==> config.mk <==
export PLATFORM = asap7
export DESIGN_NAME = multicycle_control_unit_flat
export DESIGN_NICKNAME = d
export VERILOG_FILES = /design/src/rtl/multicycle_control_unit_if.sv /design/src/rtl/multicycle_control_unit.sv /design/src/flat_wrapper.sv
export SDC_FILE = /design/constraint.sdc
export NUM_CORES = 1
export LEC_CHECK = 0
export ABC_AREA = 1
export BUFFER_PORTS_ARGS = -buffer_cell BUFx2_ASAP7_75t_R
export CAP_MARGIN = 20
export CORE_AREA = 3 3 14.5 14.7
export CORNER = BC
export DETAILED_ROUTE_END_ITERATION = 7
export DIE_AREA = 0 0 17.5 17.7
export GPL_TIMING_DRIVEN = 0
export HOLD_SLACK_MARGIN = 3.0
export SETUP_SLACK_MARGIN = 2.0
export SYNTH_ARGS = -nofsm -noshare
export SYNTH_HDL_FRONTEND = slang
export SYNTH_SLANG_ARGS = --single-unit
==> constraint.sdc <==
# times in ps, capacitances in fF
create_clock -name clk -period 295 [get_ports clk]
set_input_delay 29.5 -clock clk [delete_from_list [all_inputs] [get_ports clk]]
set_output_delay 29.5 -clock clk [all_outputs]
set_load 1 [all_outputs]
==> src/rtl/multicycle_control_unit_if.sv <==
// Memory handshake bundle between the multicycle control unit and the memory port.
// The control unit is the master; the memory model is the slave.
interface multicycle_control_unit_if;
  logic mem_req;
  logic mem_read;
  logic mem_write;
  logic mem_ready;
  logic iord;

  modport master (output mem_req, output mem_read, output mem_write, output iord,
                  input mem_ready);
  modport slave  (input mem_req, input mem_read, input mem_write, input iord,
                  output mem_ready);
endinterface

==> src/rtl/multicycle_control_unit.sv <==
// Control FSM for a multicycle RV32I datapath: FETCH/DECODE/EXEC/MEM/WB sequencing,
// valid/ready memory handshake, illegal-encoding and memory-timeout traps, retire counter.
//
// state  | meaning
// FETCH  | read instruction at PC, load IR, PC <= PC + 4
// DECODE | branch/jump target into ALUOut, legality check
// EXEC   | ALU operation per instruction class
// MEM    | load/store data access at ALUOut
// WB     | register file write
// TRAP   | fault latched, control outputs idle until reset
module multicycle_control_unit #(
  parameter bit          ENABLE_JAL   = 1'b1,
  parameter bit          ENABLE_LUI   = 1'b1,
  parameter int unsigned MEM_TIMEOUT  = 64,
  parameter int unsigned RETIRE_CNT_W = 32
) (
  input  logic                        clk,
  input  logic                        rst,
  input  logic [6:0]                  opcode,
  input  logic [2:0]                  funct3,
  input  logic [6:0]                  funct7,
  multicycle_control_unit_if.master   mem,
  output logic                        ir_write,
  output logic                        pc_write,
  output logic                        branch,
  output logic                        pc_src,
  output logic [1:0]                  alu_src_a,
  output logic [1:0]                  alu_src_b,
  output logic [1:0]                  alu_op,
  output logic [1:0]                  mem_to_reg,
  output logic                        reg_write,
  output logic                        instr_retired,
  output logic [RETIRE_CNT_W-1:0]     retire_count,
  output logic                        trap,
  output logic [1:0]                  trap_cause,
  output logic [2:0]                  state_dbg
);

  typedef enum logic [2:0] {
    S_FETCH  = 3'd0,
    S_DECODE = 3'd1,
    S_EXEC   = 3'd2,
    S_MEM    = 3'd3,
    S_WB     = 3'd4,
    S_TRAP   = 3'd5
  } state_t;

  localparam logic [6:0] OP_R   = 7'b0110011;
  localparam logic [6:0] OP_I   = 7'b0010011;
  localparam logic [6:0] OP_LD  = 7'b0000011;
  localparam logic [6:0] OP_ST  = 7'b0100011;
  localparam logic [6:0] OP_BR  = 7'b1100011;
  localparam logic [6:0] OP_JAL = 7'b1101111;
  localparam logic [6:0] OP_LUI = 7'b0110111;

  localparam logic [1:0] CAUSE_ILLEGAL = 2'b01;
  localparam logic [1:0] CAUSE_TIMEOUT = 2'b10;

  // Counter only needs to hold MEM_TIMEOUT-1: the trap fires on the wait cycle that would reach the limit.
  localparam int unsigned     WAIT_W     = (MEM_TIMEOUT > 1) ? $clog2(MEM_TIMEOUT) : 1;
  localparam logic [WAIT_W-1:0] WAIT_LAST = WAIT_W'(MEM_TIMEOUT - 1);
  localparam bit              TIMEOUT_EN = (MEM_TIMEOUT != 0);

  state_t                  state;
  state_t                  next_state;
  logic [WAIT_W-1:0]       wait_cnt;
  logic [RETIRE_CNT_W-1:0] retire_q;
  logic [1:0]              cause_q;

  logic is_r, is_i, is_ld, is_st, is_br, is_jal, is_lui;
  logic illegal;
  logic waiting;
  logic timeout_hit;

  assign is_r   = (opcode == OP_R);
  assign is_i   = (opcode == OP_I);
  assign is_ld  = (opcode == OP_LD);
  assign is_st  = (opcode == OP_ST);
  assign is_br  = (opcode == OP_BR);
  assign is_jal = ENABLE_JAL && (opcode == OP_JAL);
  assign is_lui = ENABLE_LUI && (opcode == OP_LUI);

  assign illegal =
      !(is_r || is_i || is_ld || is_st || is_br || is_jal || is_lui)
    || (is_r && (funct7 != 7'b0000000) && (funct7 != 7'b0100000))
    || (is_r && (funct7 == 7'b0100000) && (funct3 != 3'b000) && (funct3 != 3'b101))
    || (is_ld && ((funct3 == 3'b011) || (funct3 == 3'b110) || (funct3 == 3'b111)))
    || (is_st && (funct3 > 3'b010))
    || (is_br && ((funct3 == 3'b010) || (funct3 == 3'b011)));

  assign waiting     = ((state == S_FETCH) || (state == S_MEM)) && !mem.mem_ready;
  assign timeout_hit = TIMEOUT_EN && waiting && (wait_cnt == WAIT_LAST);

  always_ff @(posedge clk) begin
    if (rst) begin
      state    <= S_FETCH;
      wait_cnt <= '0;
      retire_q <= '0;
      cause_q  <= 2'b00;
    end else begin
      state    <= next_state;
      wait_cnt <= (waiting && (next_state == state)) ? wait_cnt + 1'b1 : '0;
      if (instr_retired)
        retire_q <= retire_q + 1'b1;
      if ((state != S_TRAP) && (next_state == S_TRAP))
        cause_q <= (state == S_DECODE) ? CAUSE_ILLEGAL : CAUSE_TIMEOUT;
    end
  end

  // Every output stays at zero while reset is held, so an abandoned access issues nothing.
  always_comb begin
    next_state     = state;
    mem.mem_req    = 1'b0;
    mem.mem_read   = 1'b0;
    mem.mem_write  = 1'b0;
    mem.iord       = 1'b0;
    ir_write       = 1'b0;
    pc_write       = 1'b0;
    branch         = 1'b0;
    pc_src         = 1'b0;
    alu_src_a      = 2'b00;
    alu_src_b      = 2'b00;
    alu_op         = 2'b00;
    mem_to_reg     = 2'b00;
    reg_write      = 1'b0;
    instr_retired  = 1'b0;
    if (!rst) begin
      case (state)
        S_FETCH: begin
          mem.mem_req  = 1'b1;
          mem.mem_read = 1'b1;
          if (mem.mem_ready) begin
            ir_write   = 1'b1;
            pc_write   = 1'b1;
            alu_src_b  = 2'b01;
            next_state = S_DECODE;
          end else if (timeout_hit) begin
            next_state = S_TRAP;
          end
        end
        S_DECODE: begin
          alu_src_a  = 2'b10;
          alu_src_b  = 2'b10;
          next_state = illegal ? S_TRAP : S_EXEC;
        end
        S_EXEC: begin
          if (is_r) begin
            alu_src_a  = 2'b01;
            alu_op     = 2'b10;
            next_state = S_WB;
          end else if (is_i) begin
            alu_src_a  = 2'b01;
            alu_src_b  = 2'b10;
            alu_op     = 2'b11;
            next_state = S_WB;
          end else if (is_ld || is_st) begin
            alu_src_a  = 2'b01;
            alu_src_b  = 2'b10;
            next_state = S_MEM;
          end else if (is_br) begin
            alu_src_a     = 2'b01;
            alu_op        = 2'b01;
            branch        = 1'b1;
            pc_src        = 1'b1;
            instr_retired = 1'b1;
            next_state    = S_FETCH;
          end else if (is_jal) begin
            pc_write   = 1'b1;
            pc_src     = 1'b1;
            next_state = S_WB;
          end else if (is_lui) begin
            alu_src_a  = 2'b11;
            alu_src_b  = 2'b10;
            next_state = S_WB;
          end else begin
            next_state = S_FETCH;
          end
        end
        S_MEM: begin
          mem.mem_req   = 1'b1;
          mem.iord      = 1'b1;
          mem.mem_read  = is_ld;
          mem.mem_write = is_st;
          if (mem.mem_ready) begin
            if (is_ld) begin
              next_state = S_WB;
            end else begin
              instr_retired = 1'b1;
              next_state    = S_FETCH;
            end
          end else if (timeout_hit) begin
            next_state = S_TRAP;
          end
        end
        S_WB: begin
          reg_write     = 1'b1;
          mem_to_reg    = is_ld ? 2'b01 : (is_jal ? 2'b10 : 2'b00);
          instr_retired = 1'b1;
          next_state    = S_FETCH;
        end
        S_TRAP: begin
          next_state = S_TRAP;
        end
        default: begin
          next_state = S_FETCH;
        end
      endcase
    end
  end

  assign trap         = !rst && (state == S_TRAP);
  assign trap_cause   = rst ? 2'b00 : cause_q;
  assign retire_count = rst ? '0 : retire_q;
  assign state_dbg    = rst ? 3'd0 : state;

endmodule

==> src/flat_wrapper.sv <==
// flat-port wrapper written by rule: the top's interface ports become plain ports
module multicycle_control_unit_flat 
#(
  parameter bit          ENABLE_JAL   = 1'b1,
  parameter bit          ENABLE_LUI   = 1'b1,
  parameter int unsigned MEM_TIMEOUT  = 64,
  parameter int unsigned RETIRE_CNT_W = 32
)
  (clk, rst, opcode, funct3, funct7, ir_write, pc_write, branch, pc_src, alu_src_a, alu_src_b, alu_op, mem_to_reg, reg_write, instr_retired, retire_count, trap, trap_cause, state_dbg, mem_mem_req, mem_mem_read, mem_mem_write, mem_iord, mem_mem_ready);
  multicycle_control_unit_if mem_i ();
  input  logic clk;
  input  logic rst;
  input  logic [6:0] opcode;
  input  logic [2:0] funct3;
  input  logic [6:0] funct7;
  output logic ir_write;
  output logic pc_write;
  output logic branch;
  output logic pc_src;
  output logic [1:0] alu_src_a;
  output logic [1:0] alu_src_b;
  output logic [1:0] alu_op;
  output logic [1:0] mem_to_reg;
  output logic reg_write;
  output logic instr_retired;
  output logic [RETIRE_CNT_W-1:0] retire_count;
  output logic trap;
  output logic [1:0] trap_cause;
  output logic [2:0] state_dbg;
  output wire logic [$bits(mem_i.mem_req)-1:0] mem_mem_req;
  output wire logic [$bits(mem_i.mem_read)-1:0] mem_mem_read;
  output wire logic [$bits(mem_i.mem_write)-1:0] mem_mem_write;
  output wire logic [$bits(mem_i.iord)-1:0] mem_iord;
  input wire logic [$bits(mem_i.mem_ready)-1:0] mem_mem_ready;
  assign mem_mem_req = mem_i.mem_req;
  assign mem_mem_read = mem_i.mem_read;
  assign mem_mem_write = mem_i.mem_write;
  assign mem_iord = mem_i.iord;
  assign mem_i.mem_ready = mem_mem_ready;
  multicycle_control_unit #(.ENABLE_JAL(ENABLE_JAL), .ENABLE_LUI(ENABLE_LUI), .MEM_TIMEOUT(MEM_TIMEOUT), .RETIRE_CNT_W(RETIRE_CNT_W)) u_core (.clk(clk), .rst(rst), .opcode(opcode), .funct3(funct3), .funct7(funct7), .mem(mem_i), .ir_write(ir_write), .pc_write(pc_write), .branch(branch), .pc_src(pc_src), .alu_src_a(alu_src_a), .alu_src_b(alu_src_b), .alu_op(alu_op), .mem_to_reg(mem_to_reg), .reg_write(reg_write), .instr_retired(instr_retired), .retire_count(retire_count), .trap(trap), .trap_cause(trap_cause), .state_dbg(state_dbg));
endmodule
==> asap7_excerpts/config.mk <==
# From asap7/config.mk (excerpt)
# A value set with ?= is a default, which the design's own settings replace.
export DONT_USE_CELLS          = *x1p*_ASAP7* *xp*_ASAP7*
export DONT_USE_CELLS          += SDF* ICG*
export IO_PLACER_H             ?= M4
export IO_PLACER_V             ?= M5
export PLACE_DENSITY ?= 0.60
export MIN_ROUTING_LAYER       ?= M2
export MIN_CLK_ROUTING_LAYER   ?= M4
export MAX_ROUTING_LAYER       ?= M7
==> asap7_excerpts/tech.lef <==
# From asap7/lef/asap7_tech_1x_201209.lef (excerpt)
LAYER M2
  TYPE ROUTING ;
  DIRECTION HORIZONTAL ;
  WIDTH 0.018 ;
  PITCH 0.045 0.036 ;
END M2
LAYER M3
  TYPE ROUTING ;
  DIRECTION VERTICAL ;
  PITCH 0.036 ;
  WIDTH 0.018 ;
END M3
LAYER M4
  TYPE ROUTING ;
  DIRECTION HORIZONTAL ;
  PITCH 0.048 ;
  WIDTH 0.024 ;
END M4
LAYER M5
  TYPE ROUTING ;
  DIRECTION VERTICAL ;
  PITCH 0.048 ;
  WIDTH 0.024 ;
END M5
LAYER M6
  TYPE ROUTING ;
  DIRECTION HORIZONTAL ;
  PITCH 0.064 ;
  WIDTH 0.032 ;
END M6
LAYER M7
  TYPE ROUTING ;
  DIRECTION VERTICAL ;
  PITCH 0.064 ;
  WIDTH 0.032 ;
  TYPE ROUTING ;
  DIRECTION VERTICAL ;
END M7
# From asap7/lef/asap7sc7p5t_28_R_1x_220121a.lef (excerpt)
SITE asap7sc7p5t
  CLASS CORE ;
  SIZE 0.054 BY 0.270 ;
END asap7sc7p5t
==> asap7_excerpts/setRC.tcl <==
# From asap7/setRC.tcl (excerpt)
# kohm/um and fF/um, for estimates until the routed wires are extracted.
set_layer_rc -layer M2 -resistance 4.62311E-02 -capacitance 1.84542E-01
set_layer_rc -layer M3 -resistance 3.63251E-02 -capacitance 1.53955E-01
set_layer_rc -layer M4 -resistance 2.03083E-02 -capacitance 1.89434E-01
set_layer_rc -layer M5 -resistance 1.93005E-02 -capacitance 1.71593E-01
set_layer_rc -layer M6 -resistance 1.18619E-02 -capacitance 1.76146E-01
set_layer_rc -layer M7 -resistance 1.25311E-02 -capacitance 1.47030E-01
set_wire_rc -signal -resistance 3.23151E-02 -capacitance 1.73323E-01
set_wire_rc -clock -resistance 5.13971E-02 -capacitance 1.44549E-01
==> asap7_excerpts/cells.lib <==
/* Excerpt of the cell library that the flow read, with its values unchanged. Cells: for some kinds
   of gate, the type with the most instances after synthesis of the first run. It also covers part
   of the worst setup path after layout of the first run. Some of that path's arcs have their delay
   table, with only the index points near the path's slews and loads. The other tables are samples,
   cut to their first index points. All files have the units and conditions of the first. Other
   cells, attributes and tables are omitted. */
/* asap7/lib/NLDM/asap7sc7p5t_AO_RVT_FF_nldm_211120.lib.gz */
library (asap7sc7p5t_AO_RVT_FF_nldm_211120) {
  delay_model : table_lookup;
  capacitive_load_unit (1,ff);
  leakage_power_unit : "1pW";
  time_unit : "1ps";
  voltage_unit : "1V";
  nom_temperature : 0;
  nom_voltage : 0.77;
  operating_conditions (PVT_0P77V_0C) {
    process : 1;
    temperature : 0;
    voltage : 0.77;
  }
  cell (AOI21x1_ASAP7_75t_R) {
    area : 0.11664;
    leakage_power () {
      value : 80.7926;
    }
    pin (Y) {
      direction : output;
      function : "(!A1 * !B) + (!A2 * !B)";
      max_capacitance : 23.04;
    }
    pin (A1) {
      direction : input;
      capacitance : 1.23979;
      rise_capacitance : 1.22328;
      fall_capacitance : 1.23979;
    }
    pin (A2) {
      direction : input;
      capacitance : 1.08977;
      rise_capacitance : 1.08884;
      fall_capacitance : 1.08977;
    }
    pin (B) {
      direction : input;
      capacitance : 1.24162;
      rise_capacitance : 1.24162;
      fall_capacitance : 1.23913;
    }
  }
}
/* asap7/lib/NLDM/asap7sc7p5t_INVBUF_RVT_FF_nldm_220122.lib.gz */
library (asap7sc7p5t_INVBUF_RVT_FF_nldm_211120) {
  lu_table_template (delay_template_7x7_x1) {
    variable_1 : input_net_transition;
    variable_2 : total_output_net_capacitance;
  }
  cell (BUFx4f_ASAP7_75t_R) {
    area : 0.11664;
    pin (Y) {
      direction : output;
      function : "A";
      max_capacitance : 184.32;
      timing () {
        related_pin : "A";
        timing_sense : positive_unate;
        timing_type : combinational;
        cell_rise (delay_template_7x7_x1) {
          index_1 ("5, 10, 20, 40");
          index_2 ("2.88, 5.76, 11.52");
          values ( \
            "12.3425, 14.6753, 18.7598", \
            "13.8758, 16.171, 20.2855", \
            "16.5135, 18.815, 22.9114", \
            "20.0382, 22.4149, 26.6022" \
          );
        }
      }
    }
    pin (A) {
      direction : input;
      capacitance : 1.08995;
      rise_capacitance : 1.08995;
      fall_capacitance : 1.08939;
    }
  }
  cell (BUFx6f_ASAP7_75t_R) {
    area : 0.1458;
    pin (Y) {
      direction : output;
      function : "A";
      max_capacitance : 184.32;
      timing () {
        related_pin : "A";
        timing_sense : positive_unate;
        timing_type : combinational;
        cell_rise (delay_template_7x7_x1) {
          index_1 ("10, 20");
          index_2 ("23.04, 46.08, 92.16");
          values ( \
            "22.7503, 33.1754, 54.0266", \
            "25.3504, 35.7968, 56.5456" \
          );
        }
      }
    }
    pin (A) {
      direction : input;
      capacitance : 1.33316;
      rise_capacitance : 1.33316;
      fall_capacitance : 1.32962;
    }
  }
  cell (INVx1_ASAP7_75t_R) {
    area : 0.04374;
    leakage_power () {
      value : 32.6162;
    }
    pin (Y) {
      direction : output;
      function : "!A";
      max_capacitance : 46.08;
    }
    pin (A) {
      direction : input;
      capacitance : 0.683716;
      rise_capacitance : 0.683678;
      fall_capacitance : 0.683716;
    }
  }
  cell (INVx2_ASAP7_75t_R) {
    area : 0.05832;
    pin (Y) {
      direction : output;
      function : "!A";
      max_capacitance : 92.16;
      timing () {
        related_pin : "A";
        timing_sense : negative_unate;
        timing_type : combinational;
        cell_fall (delay_template_7x7_x1) {
          index_1 ("10, 20");
          index_2 ("1.44, 2.88");
          values ( \
            "5.5889, 7.70026", \
            "7.02784, 9.84565" \
          );
        }
      }
    }
    pin (A) {
      direction : input;
      capacitance : 1.32045;
      rise_capacitance : 1.31949;
      fall_capacitance : 1.32045;
    }
  }
}
/* asap7/lib/NLDM/asap7sc7p5t_SIMPLE_RVT_FF_nldm_211120.lib.gz */
library (asap7sc7p5t_SIMPLE_RVT_FF_nldm_250407) {
  lu_table_template (delay_template_7x7) {
    variable_1 : input_net_transition;
    variable_2 : total_output_net_capacitance;
  }
  power_lut_template (power_template_7x7) {
    variable_1 : input_transition_time;
    variable_2 : total_output_net_capacitance;
  }
  cell (AND3x1_ASAP7_75t_R) {
    area : 0.08748;
    cell_leakage_power : 64.4823;
    leakage_power () {
      value : 64.4823;
    }
    pin (Y) {
      direction : output;
      function : "(A * B * C)";
      max_capacitance : 46.08;
      timing () {
        related_pin : "B";
        timing_sense : positive_unate;
        timing_type : combinational;
        cell_rise (delay_template_7x7) {
          index_1 ("10, 20");
          index_2 ("1.44, 2.88");
          values ( \
            "20.3156, 24.7689", \
            "22.1907, 26.653" \
          );
        }
      }
    }
    pin (A) {
      direction : input;
      capacitance : 0.653322;
      rise_capacitance : 0.652422;
      fall_capacitance : 0.653322;
    }
    pin (B) {
      direction : input;
      capacitance : 0.612447;
      rise_capacitance : 0.612447;
      fall_capacitance : 0.601276;
    }
    pin (C) {
      direction : input;
      capacitance : 0.645417;
      rise_capacitance : 0.645417;
      fall_capacitance : 0.633478;
    }
  }
  cell (NAND2x2_ASAP7_75t_R) {
    area : 0.1458;
    pin (Y) {
      direction : output;
      function : "(!A) + (!B)";
      max_capacitance : 92.16;
      timing () {
        related_pin : "B";
        timing_sense : negative_unate;
        timing_type : combinational;
        cell_rise (delay_template_7x7) {
          index_1 ("5, 10, 20");
          index_2 ("2.88, 5.76");
          values ( \
            "8.44249, 12.4331", \
            "10.0419, 14.0515", \
            "12.9648, 17.418" \
          );
        }
      }
    }
    pin (A) {
      direction : input;
      capacitance : 2.09909;
      rise_capacitance : 2.09909;
      fall_capacitance : 2.03619;
    }
    pin (B) {
      direction : input;
      capacitance : 2.22176;
      rise_capacitance : 2.21795;
      fall_capacitance : 2.22176;
    }
  }
  cell (NOR2x1_ASAP7_75t_R) {
    area : 0.08748;
    cell_leakage_power : 45.8729;
    leakage_power () {
      value : 45.8729;
    }
    pin (Y) {
      direction : output;
      function : "(!A * !B)";
      max_capacitance : 46.08;
      timing () {
        related_pin : "B";
        timing_sense : negative_unate;
        timing_type : combinational;
        cell_rise (delay_template_7x7) {
          index_1 ("5, 10, 20");
          index_2 ("1.44, 2.88, 5.76");
          values ( \
            "7.93538, 11.7201, 19.1487", \
            "9.4301, 13.2457, 20.7021", \
            "11.9025, 16.3684, 23.8618" \
          );
        }
      }
      internal_power () {
        related_pin : "B";
        rise_power (power_template_7x7) {
          index_1 ("5, 10, 20");
          index_2 ("0.72, 1.44");
          values ( \
            "0.582777, 0.596245", \
            "0.567803, 0.578972", \
            "0.565157, 0.570824" \
          );
        }
      }
    }
    pin (A) {
      direction : input;
      capacitance : 1.08944;
      rise_capacitance : 1.05275;
      fall_capacitance : 1.08944;
    }
    pin (B) {
      direction : input;
      capacitance : 1.10419;
      rise_capacitance : 1.10419;
      fall_capacitance : 1.10223;
    }
  }
}
/* asap7/lib/NLDM/asap7sc7p5t_SEQ_RVT_FF_nldm_220123.lib */
library (asap7sc7p5t_SEQ_RVT_FF_nldm_220123) {
  lu_table_template (delay_template_7x7) {
    variable_1 : input_net_transition;
    variable_2 : total_output_net_capacitance;
  }
  power_lut_template (passive_power_template_7x1) {
    variable_1 : input_transition_time;
  }
  cell (DFFHQNx1_ASAP7_75t_R) {
    area : 0.2916;
    leakage_power () {
      value : 150.698;
    }
    pin (QN) {
      direction : output;
      function : "IQN";
      max_capacitance : 46.08;
      timing () {
        related_pin : "CLK";
        timing_sense : non_unate;
        timing_type : rising_edge;
        cell_rise (delay_template_7x7) {
          index_1 ("5, 10, 20");
          index_2 ("0.72, 1.44, 2.88");
          values ( \
            "33.7549, 37.0862, 42.5329", \
            "35.3278, 38.6193, 44.0722", \
            "37.8917, 41.225, 46.6707" \
          );
        }
      }
    }
    pin (CLK) {
      direction : input;
      capacitance : 0.52201;
      rise_capacitance : 0.517449;
      fall_capacitance : 0.52201;
      internal_power () {
        when : "(!D * !QN)";
        fall_power (passive_power_template_7x1) {
          index_1 ("5, 10, 20");
          values ( \
            "0.729938, 0.724046, 0.718802" \
          );
        }
      }
    }
    pin (D) {
      direction : input;
      capacitance : 0.62135;
      rise_capacitance : 0.62135;
      fall_capacitance : 0.619256;
    }
    ff (IQN,IQNN) {
      clocked_on : "CLK";
      next_state : "!D";
    }
  }
}
# Cells and area after synthesis of the first run, for the excerpt's cell types
# synth_cell_usage
cell_type,n,total_area_um2
NOR2x1,82,7.173
INVx1,68,2.974
DFFHQNx1,43,12.539
AND3x1,35,3.062
AOI21x1,33,3.849
BUFx6f,6,0.875
INVx2,5,0.292
NAND2x2,4,0.583
BUFx4f,3,0.350
other types (25),183,19.800
total,462,51.497

# Cell delays on the worst setup path of the routed design of the first run
# Loads are pin plus wire capacitance. Wire resistance can move a delay away from a plain table lookup.
# layout_path_start
path_type,register to output
launch_clk_at_ps,42.1
# layout_arcs
cell_type,pins,edge_in_out,input_wire_delay_ps,input_slew_ps,output_load_fF,cell_delay_ps,out_arrival_ps
DFFHQNx1,CLK -> QN,rise -> rise,0.0,18.0,1.10,39.1,81.3
BUFx4f,A -> Y,rise -> rise,0.0,14.9,8.05,18.3,99.6
INVx2,A -> Y,rise -> fall,1.9,17.3,2.65,8.8,110.2
NOR2x1,B -> Y,fall -> rise,0.2,10.9,2.16,11.5,121.9
AND3x1,B -> Y,rise -> rise,0.1,16.7,2.01,23.3,145.3
AND2x4,B -> Y,rise -> rise,0.2,16.9,2.23,16.7,162.1
INVx3,A -> Y,rise -> fall,0.2,7.6,2.32,5.2,167.5
NAND2x2,B -> Y,fall -> rise,0.3,6.3,3.35,9.4,177.2
AND2x4,A -> Y,rise -> rise,0.2,15.2,7.10,19.2,196.6
BUFx6f,A -> Y,rise -> rise,0.6,15.3,23.62,22.1,219.4
BUFx2,A -> Y,rise -> rise,5.6,34.0,1.39,19.6,244.5
# layout_capture
arrival_ps,244.7
t_required_ps,265.5
setup_slack_ps,20.8

==> flow_metrics.py, run 1 <==
metrics = {
    "logic_synthesis": {
        "synth_area_um2": 51.5,
        "synth_comb_area_leader": "simple AND/OR/NAND/NOR gates",
        "yosysTopAreaCell": "DFFHQNx1",
        "synth.top_cells.by_count": "82 x NOR2x1, 68 x INVx1, 43 x DFFHQNx1",
        "synth_xor_xnor_area_share": 0.0311,
        "synth_simple_gate_area_share": 0.414,
        "syn_inst": 462,
        "syn_area_per_cell_um2": 0.111,
        "synth.net_count": 482,
        "synth_top_flop_cell": "DFFHQNx1",
        "synth_fa_ha_area_frac": 0,
        "ys_seq_area_frac": 0.243,
        "synthDistinctLibCells": 34,
        "synth_most_common_cell": "NOR2x1",
        "synth-compound-area-share": 0.202,
        "ys_warn_count": 1,
        "synth_async_sr_flop_share": 0,
        "yosysTopAreaCellShare": 0.243,
        "yosys_register_bits": 43,
        "synth_area_leaders": "DFFHQNx1 24%, NOR2x1 14%, AOI21x1 7.5%, AND3x1 5.9%, INVx1 5.8%",
    },
    "clocking": {
        "cts_sinks": 43,
        "path_clk_slew_ps": 18,
        "htreeDepth": 2,
        "clockBufferDepth": 2,
        "cts_tree": "built",
        "cts_setup_buffers": 0,
        "numCtsBuffers": 5,
        "clock-root-buffer": "BUFx4",
        "clock_latency_ps": 43,
    },
    "place": {
        "dpl.hpwl_mm": 1.01,
        "io_buffers": 72,
        "placed_cell_area_um2": 59.2,
        "gp_congestion": 0.532,
    },
    "routing": {
        "wire_per_inst_um": 1.90,
        "num_vias": 3882,
        "drtPass1Iterations": 4,
        "wl_mm": 1.19,
        "drt_iter0_drc": 42,
        "via_per_inst": 6.20,
        "ant_nets": 0,
        "drc": 0,
    },
    "worst_setup_path": {
        "crit_arrival_ps": 245,
        "worstPathRequired_ps": 266,
        "cpPeakStageDelay_ps": 39,
        "start_kind": "flip-flop",
        "ff2ff_setup_slack_ps": 63,
        "path_cells": "BUFx4f -> INVx2 -> NOR2x1 -> AND3x1 -> AND2x4 -> INVx3 -> NAND2x2 -> AND2x4 -> BUFx6f -> BUFx2",
        "worst_path_most_repeated_cell": "AND2x4",
        "critPathMaxFanout": 19,
        "path_buf_inv": 5,
        "end_kind": "output port",
        "crit_slowest_cell": "DFFHQNx1",
        "critPathKind": "flip-flop to output port",
        "crit_family": "simple AND/OR/NAND/NOR gates",
    },
    "global_route": {
        "grt.total_usage": 0.0462,
        "grt_max_degree": 13,
        "grt_pass1_vias": 3757,
        "grt_pass1_wl_mm": 1.86,
        "overflow": 0,
    },
    "sta": {
        "final.min_clock_period_ps": 274,
        "final_max_slew_viol_count": 0,
        "clock_skew_ps": 2.18,
        "relSlewSlack": 0.847,
        "holdWs_ps": 12.9,
        "max_freq_mhz": 3650,
        "setup_violations": 0,
        "rsz0062_at_grt": "false",
        "min_period_over_period": 0.930,
        "hold_viol": 0,
        "tightest_slew_ps": 49.1,
        "setup_tns_ps": 0,
    },
    "final_layout": {
        "syn2layout_area_growth_pct": 16.4,
        "nets": 561,
        "final_area_um2": 59.9,
        "layout-drive-gt1-share": 0.310,
        "utilization": 0.462,
        "num_antenna_cells": 0,
        "fillers": 721,
    },
    "power_and_ir_drop": {
        "powerDensity_nw_per_um2": 8260,
        "irDropWorstVdd_v": 0.00245,
        "power.switching_w": 0.000159,
        "clkPwrFrac": 0.272,
        "combPwrFrac": 0.266,
        "seqPwrFrac": 0.462,
        "leakage_nw": 37.1,
        "swShare": 0.321,
        "p_int_w": 0.000336,
    },
    "job": {
        "drv_cap": 0,
    },
    "floorplanning": {
        "core-area_um2": 130,
        "dieArea_um2": 310,
        "die_h_um": 17.7,
        "io_pins": 76,
        "die_width_um": 17.5,
        "floorplan.rows": 42,
        "start_util": 0.397,
    },
    "status": {
        "status": "complete, no violations",
    },
    "hold_path": {
        "hold_class": "input port to flip-flop",
    },
}
==> worst reg2reg max path, stage delays in order, from the launching register on <==
cell	delay, ps
DFFHQNx1	39
BUFx4f	18
INVx2	11
NOR2x1	12
AND3x1	23
AND2x4	17
INVx3	5
NAND2x2	10
AND2x4	19
BUFx6f	23
NAND2x1	18
OA21x2	21
NOR3x1	8
==> per-layer routing <==
metal / up-vias / global-route usage / wire length, um
M1: 1626 / - / -
M6: 0 / 0 / 0
M3: 149 / 0.0910 / 556
M2: 2079 / 0.0859 / 426
M5: 0 / 0.0101 / 23
M7: - / 0 / 0
M4: 28 / 0.0391 / 185
==> layout make-up <==
type / instances / area (um2) / share of cell area
clock buffer: 8 / 0.816 / 0.0136
tap: 84 / 2.45 / 0.0409
multi-input combinational: 322 / 33.3 / 0.556
buffer: 20 / 2.00 / 0.0333
sequential: 43 / 12.5 / 0.209
inverter: 76 / 3.50 / 0.0584
timing repair buffer: 73 / 5.32 / 0.0888
==> stage by stage <==
step	std cells	total power, W	worst slack, ps
3_5_place_dp	618	0.000371	52.2
4_1_cts	627	0.000502	12.1
6_report	626	0.000495	20.8
3_3_place_gp	618	0.000370	52.2
2_1_floorplan	462	0.000341	76.7
5_1_grt	626	0.000511	10.5
==> repair_timing <==
action / in CTS / in global routing
setup endpoints to repair: 0 / 1
hold buffers: 1 / 0
resized for setup: 0 / 0
hold endpoints to repair: 1 / 0
==> state kept, by name (all words and copies together), names as in the netlist <==
| name | flops |
|---|---|
| u_core.state | 3 |
| u_core.wait_cnt | 6 |
| u_core.retire_q | 32 |
| u_core.cause_q | 2 |
==> layout by cell type, fill, tap and decap left out, drive strengths merged, types with 2 or more instances in the layout <==
cell type	count
NOR3	8
AND3	37
AND5	2
NOR2	87
OA21	12
AO21	30
DFFHQN	43
NAND2	37
XOR2	9
AND2	23
BUF	101
AOI21	33
AND4	7
OAI21	18
INV	76
NAND3	13
==> final timing paths <==
check                startpoint            endpoint  cells past startpoint
max             u_core.state[2]       instr_retired                     10
min                         rst     u_core.state[2]                      3
max reg2reg     u_core.state[2]  u_core.retire_q[4]                     12
min reg2reg  u_core.wait_cnt[0]  u_core.wait_cnt[0]                      2
==> kinds of logic after synthesis <==
family,after synthesis
simple gates,215
compound gates,97
flops,43
buf+inv,97
xor+xnor,10
==> power groups by stage <==
| stage | combinational (W) | sequential [W] | clock, W |
|---|---|---|---|
| final | 0.000132 | 0.000229 | 0.000135 |
| after global routing | 0.000139 | 0.000229 | 0.000144 |
| after CTS | 0.000134 | 0.000229 | 0.000139 |
| after detailed placement | 0.000133 | 0.000237 | 0 |
| after global placement | 0.000133 | 0.000237 | 0 |
| after floorplan | 0.000104 | 0.000237 | 0 |
Note: power is estimated with default switching activity, not from simulation.
==> run 2, diff against run 1 <==
Settings changed: ABC_AREA 1 to default, CORE_AREA 3 3 14.5 14.7 to 3 3 13 13.2, DIE_AREA 0 0 17.5 17.7 to 0 0 16 16.2, RECOVER_POWER from default to 25.
==> run 2 against run 1 <==
  * Count of clock-buffer cells in the layout is 1 lower
  * Via count is 18% lower
  * Cell count is 22% lower
  * Design area is 18% lower
  * Total power is 2.7% higher
  * Synthesized cell count is 31% lower
  * Sequential power hardly changed
  * Synthesized area is 25% lower
  * Routed wire length is 18% lower
  * Critical path depth is 1 lower
  * Die area is 16% lower
  * Global-route usage is 0.25 points lower
==> flow_metrics.py, run 2 <==
metrics = {
    "status": {
        "status": "complete, no violations",
    },
    "global_route": {
        "overflow": 0,
        "grt_pass1_wl_mm": 1.48,
        "grt_pass1_vias": 2896,
        "grt_max_degree": 16,
        "grt.total_usage": 0.0437,
    },
    "logic_synthesis": {
        "synth_area_um2": 38.6,
        "ys_warn_count": 1,
        "synth_most_common_cell": "NOR2x1",
        "yosysTopAreaCellShare": 0.325,
        "synth_area_leaders": "DFFHQNx1 33%, NOR2x1 10%, AND3x1 7.9%, OR3x1 5.7%, XOR2x2 4.6%",
        "synth.top_cells.by_count": "46 x NOR2x1, 43 x DFFHQNx1, 35 x AND3x1",
        "synth_top_flop_cell": "DFFHQNx1",
        "synth.net_count": 337,
        "yosys_register_bits": 43,
        "yosysTopAreaCell": "DFFHQNx1",
        "synthDistinctLibCells": 31,
        "synth_async_sr_flop_share": 0,
        "ys_seq_area_frac": 0.325,
        "syn_inst": 317,
        "syn_area_per_cell_um2": 0.122,
    },
    "sta": {
        "layout_setup_ws_ps": 8.54,
        "tightest_slew_ps": 45.9,
        "final.min_clock_period_ps": 286,
        "min_period_over_period": 0.971,
        "max_freq_mhz": 3490,
        "clock_skew_ps": 3.82,
        "rsz0062_at_grt": "false",
        "setup_violations": 0,
        "relSlewSlack": 0.857,
        "final_max_slew_viol_count": 0,
        "hold_viol": 0,
    },
    "job": {
        "drv_cap": 0,
    },
    "final_layout": {
        "fin_cells": 489,
        "layout_commonest_cell": "BUFx2",
        "largest_reg_flops": 32,
        "layout-drive-gt1-share": 0.422,
        "nets": 436,
        "final_cell_mix": "95 x BUFx2, 46 x NOR2x1, 43 x DFFHQNx1",
        "syn2layout_area_growth_pct": 27.3,
        "num_antenna_cells": 0,
        "utilization": 0.509,
        "reg.largest.list": "u_core.retire_q x32, u_core.wait_cnt x6, u_core.state x3",
        "largest_register": "u_core.retire_q",
    },
    "hold_path": {
        "min_from": "rst",
        "hold_class": "input port to flip-flop",
    },
    "routing": {
        "ant_nets": 0,
        "wire_per_inst_um": 1.99,
        "via_per_inst": 6.52,
        "drc": 0,
        "dr_wl_m3_um": 435,
        "drt_iter0_drc": 94,
        "wl_m4_um": 131,
        "num_vias": 3190,
        "m2_length_um": 352,
        "drtPass1Iterations": 2,
        "wl_um": 973,
    },
    "power_and_ir_drop": {
        "swShare": 0.260,
        "seqPwrFrac": 0.448,
        "power.switching_w": 0.000132,
        "irDropWorstVdd_v": 0.00398,
        "powerDensity_nw_per_um2": 10400,
        "leakage_nw": 32.8,
        "p_int_w": 0.000376,
        "combPwrFrac": 0.156,
        "clkPwrFrac": 0.396,
    },
    "clocking": {
        "postCtsHoldBufs": 0,
        "clock-root-buffer": "BUFx2",
        "cts_sinks": 43,
        "numCtsBuffers": 5,
        "clock_latency_ps": 42,
        "clockBufferDepth": 2,
        "path_clk_slew_ps": 32,
        "htreeDepth": 2,
        "cts_tree": "built",
    },
    "floorplanning": {
        "die_h_um": 16.2,
        "io_pins": 76,
        "die_width_um": 16,
        "floorplan.rows": 36,
        "core-area_um2": 96.6,
        "start_util": 0.399,
        "dieArea_um2": 259,
    },
    "worst_setup_path": {
        "end_kind": "flip-flop",
        "start_kind": "flip-flop",
        "worstPathRequired_ps": 331,
        "path_buf_inv": 1,
        "cpPeakStageDelay_ps": 44,
        "critPathMaxFanout": 6,
        "crit_family": "simple AND/OR/NAND/NOR gates",
        "path_cells": "OR3x1 -> OR4x1 -> OR3x1 -> OR5x1 -> BUFx3 -> OR3x2 -> OR3x2 -> XOR2x2 -> AND2x2",
        "critPathKind": "flip-flop to flip-flop",
        "crit_arrival_ps": 322,
        "r2r-start": "u_core.retire_q[2]",
        "cp-startpoint": "u_core.retire_q[2]",
        "crit_slowest_cell": "DFFHQNx1",
    },
    "place": {
        "dp_slack_ps": -22.6,
        "dpl.hpwl_um": 783,
        "io_buffers": 74,
        "dp_cells": 463,
        "gp_congestion": 0.516,
    },
}
-- run 2: cell types whose count changed after synthesis, sizes merged, moves of 14 or more --
| cell | before | now |
|---|---|---|
| AOI21 | 33 | 4 |
| NOR2 | 87 | 46 |
| AO21 | 30 | 16 |
| INV | 76 | 17 |
| NAND2 | 37 | 19 |
| OR3 | 0 | 26 |
-- run 2: worst reg2reg max path, stage delays in order (launching register included) --
cell and delay (ps):
DFFHQNx1 44, OR3x1 27, OR4x1 32, OR3x1 23
OR5x1 32, BUFx3 18, OR3x2 33, OR3x2 32
XOR2x2 27, AND2x2 14
-- run 2: worst paths after layout --
check,end,slack (ps),cells after the start
min,u_core.retire_q[1],28,4
min reg2reg,u_core.wait_cnt[5],46,2
max reg2reg,u_core.retire_q[30],9,9
max,u_core.retire_q[30],9,9
-- run 2: per-stage QoR --
step	power [W]	cell area (um2)	TNS, ps	hold WS (ps)
after floorplan	0.000293	38.7	0	43.7
after global placement	0.000315	46.2	-82.3	44.8
after detailed placement	0.000316	46.2	-89.0	44.9
after CTS	0.000511	48.5	0	26.6
after global routing	0.000521	49.1	0	28.0
final	0.000509	49.1	0	28.4
-- run 2: metal layers --
| metal | up-vias | global-route usage | share of wire |
|---|---|---|---|
| M2 | 1683 | 0.0855 | 0.36 |
| M6 | 0 | 0 | 0 |
| M1 | 1290 | - | - |
| M7 | - | 0 | 0 |
| M5 | 0 | 0.0171 | 0.054 |
| M4 | 43 | 0.0302 | 0.13 |
| M3 | 174 | 0.0816 | 0.45 |
-- run 2: cell families after synthesis --
group / after synthesis / share of synthesized area
AND/OR/NAND/NOR: 183 / 0.438
flip-flops: 43 / 0.325
XOR/XNOR: 15 / 0.0624
AO/OA/AOI/OAI: 44 / 0.125
buffers and inverters: 32 / 0.0495
-- run 2: power groups by stage --
stage	Combinational [W]	Sequential [W]	Clock, W
finish	0.0000796	0.000228	0.000201
global route	0.0000837	0.000228	0.000209
CTS	0.0000800	0.000228	0.000203
detailed placement	0.0000791	0.000237	0
global placement	0.0000788	0.000237	0
floorplan	0.0000570	0.000236	0
-- run 2: cell type report --
class | count | area (um2)
inverter | 17 | 0.758
buffer | 15 | 1.20
fill | 562 | 47.5
clock inverter | 1 | 0.117
tap | 72 | 2.10
multi-input combinational | 242 | 24.3
timing repair buffer | 92 | 6.91
clock buffer | 7 | 1.24
sequential | 43 | 12.5
-- run 2: timing repair --
action                     CTS  global route
hold endpoints to repair     0             0
gates resized for setup      1             0
setup endpoints to repair    5             5
pin swaps                    1             5
setup buffers               10             8
==> run 3, diff against run 2 <==
Settings changed: MAX_ROUTING_LAYER from default to M5.
==> run 3 against run 2 <==
  * Sequential share of layout area grew 0.084 points
  * First-iteration DRC count unchanged
  * Total power shrank 0.12%
  * Sequential cell count stayed put
  * Clock skew fell by 0.18 ps
  * Cell count down 0.41%
  * Core utilization down 0.17 points
  * Critical path depth unchanged
  * Non-clock buffer count is 2 lower
  * Fmax about the same
  * Via count is 1.7% lower
==> flow_metrics.py, run 3 (synthesis results as in run 2) <==
metrics = {
    "status": {
        "status": "complete, no violations",
    },
    "final_layout": {
        "num_antenna_cells": 0,
        "nets": 434,
        "largest_reg_flops": 32,
        "fin_cells": 487,
        "reg.largest.list": "u_core.retire_q x32, u_core.wait_cnt x6, u_core.state x3",
        "final_cell_mix": "94 x BUFx2, 46 x NOR2x1, 43 x DFFHQNx1",
        "layout_commonest_cell": "BUFx2",
        "largest_register": "u_core.retire_q",
        "syn2layout_area_growth_pct": 26.9,
        "utilization": 0.507,
        "layout-drive-gt1-share": 0.419,
        "fillers": 561,
    },
    "floorplanning": {
        "core-area_um2": 96.6,
        "floorplan.rows": 36,
        "die_width_um": 16,
        "dieArea_um2": 259,
        "io_pins": 76,
        "start_util": 0.399,
        "die_h_um": 16.2,
    },
    "routing": {
        "drt_iter0_drc": 94,
        "ant_nets": 0,
        "via_per_inst": 6.44,
        "wl_um": 970,
        "drc": 0,
        "drtPass1Iterations": 2,
        "num_vias": 3136,
        "wire_per_inst_um": 1.99,
    },
    "clocking": {
        "cts_sinks": 43,
        "cts_tree": "built",
        "clock-root-buffer": "BUFx2",
        "path_clk_slew_ps": 32,
        "numCtsBuffers": 5,
        "clock_latency_ps": 42,
        "htreeDepth": 2,
        "clockBufferDepth": 2,
    },
    "sta": {
        "rsz0062_at_grt": "false",
        "holdWs_ps": 28.2,
        "relSlewSlack": 0.857,
        "hold_viol": 0,
        "clock_skew_ps": 3.64,
        "min_period_over_period": 0.970,
        "final.min_clock_period_ps": 286,
        "setup_violations": 0,
        "final_max_slew_viol_count": 0,
        "setup_tns_ps": 0,
        "tightest_slew_ps": 45.7,
        "max_freq_mhz": 3490,
    },
    "power_and_ir_drop": {
        "combPwrFrac": 0.157,
        "p_int_w": 0.000376,
        "clkPwrFrac": 0.395,
        "swShare": 0.259,
        "leakage_nw": 32.5,
        "power.switching_w": 0.000132,
        "seqPwrFrac": 0.448,
        "powerDensity_nw_per_um2": 10400,
        "irDropWorstVdd_v": 0.00398,
        "power_w": 0.000508,
    },
    "worst_setup_path": {
        "ff2ff_path_depth": 9,
        "crit_arrival_ps": 322,
        "critPathKind": "flip-flop to flip-flop",
        "worstPathRequired_ps": 330,
        "end_kind": "flip-flop",
        "start_kind": "flip-flop",
        "critPathMaxFanout": 6,
    },
    "global_route": {
        "m4_usage": 0.0268,
        "use_m2": 0.0895,
        "grt_pass1_wl_mm": 1.49,
        "top_usage_layer": "M2",
        "m3_usage": 0.0836,
        "overflow": 0,
        "grt_pass1_vias": 2862,
        "grt.total_usage": 0.0569,
        "grt_max_degree": 16,
    },
    "job": {
        "drv_cap": 0,
    },
    "hold_path": {
        "hold_class": "input port to flip-flop",
        "whs_path_depth": 4,
    },
    "place": {
        "io_buffers": 74,
        "dp_cells": 463,
        "gp_congestion": 0.549,
        "dpl.hpwl_um": 783,
    },
}
run 3: power by group through the flow:
stage / clock (W) / sequential [W] / combinational (W)
global route: 0.000210 / 0.000228 / 0.0000837
finish: 0.000201 / 0.000228 / 0.0000796
detailed placement: 0 / 0.000237 / 0.0000791
floorplan: 0 / 0.000236 / 0.0000570
CTS: 0.000203 / 0.000228 / 0.0000800
global placement: 0 / 0.000237 / 0.0000788
run 3: metal layers:
metal	share of wire	up-vias	routed length, um
M1	-	1286	-
M6	0	0	0
M4	0.12	43	114
M5	0.043	0	42
M7	0	-	0
M3	0.45	161	441
M2	0.38	1646	371
run 3: through the flow:
step / worst slack, ps / cell area [um2]
after CTS: 0.739 / 48.5
after floorplan: 2.39 / 38.7
after detailed placement: -22.7 / 46.2
after global placement: -22.1 / 46.2
after global routing: 0.537 / 49.0
final: 8.72 / 49.0
run 3: layout make-up:
class | instances | area (um2) | area share
clock inverters | 1 | 0.117 | 0.00238
inverters | 17 | 0.758 | 0.0155
clock buffers | 7 | 1.24 | 0.0253
plain buffers | 15 | 1.20 | 0.0244
well taps | 72 | 2.10 | 0.0429
flip-flops and latches | 43 | 12.5 | 0.256
multi-input cells | 242 | 24.3 | 0.496
repair buffers | 90 | 6.75 | 0.138
run 3: final timing paths:
path                                    startpoint                   to  slack [ps]
worst max-delay path            u_core.retire_q[2]  u_core.retire_q[30]           9
worst min register to register  u_core.wait_cnt[5]   u_core.wait_cnt[5]          46
worst min-delay path                           rst   u_core.retire_q[1]          28
worst max register to register  u_core.retire_q[2]  u_core.retire_q[30]           9
run 3: critical path: stages (launching register included):
cell	delay [ps]
DFFHQNx1	44
OR3x1	26
OR4x1	31
OR3x1	22
OR5x1	32
BUFx3	17
OR3x2	32
OR3x2	32
XOR2x2	26
AND2x2	14
run 3: repair_timing:
action | CTS | global route
pin swaps | 1 | 5
gates resized for setup | 1 | 0
setup buffers | 10 | 6
endpoints found under the setup margin | 5 | 5
cloned | 0 | 0
hold buffers | 0 | 0
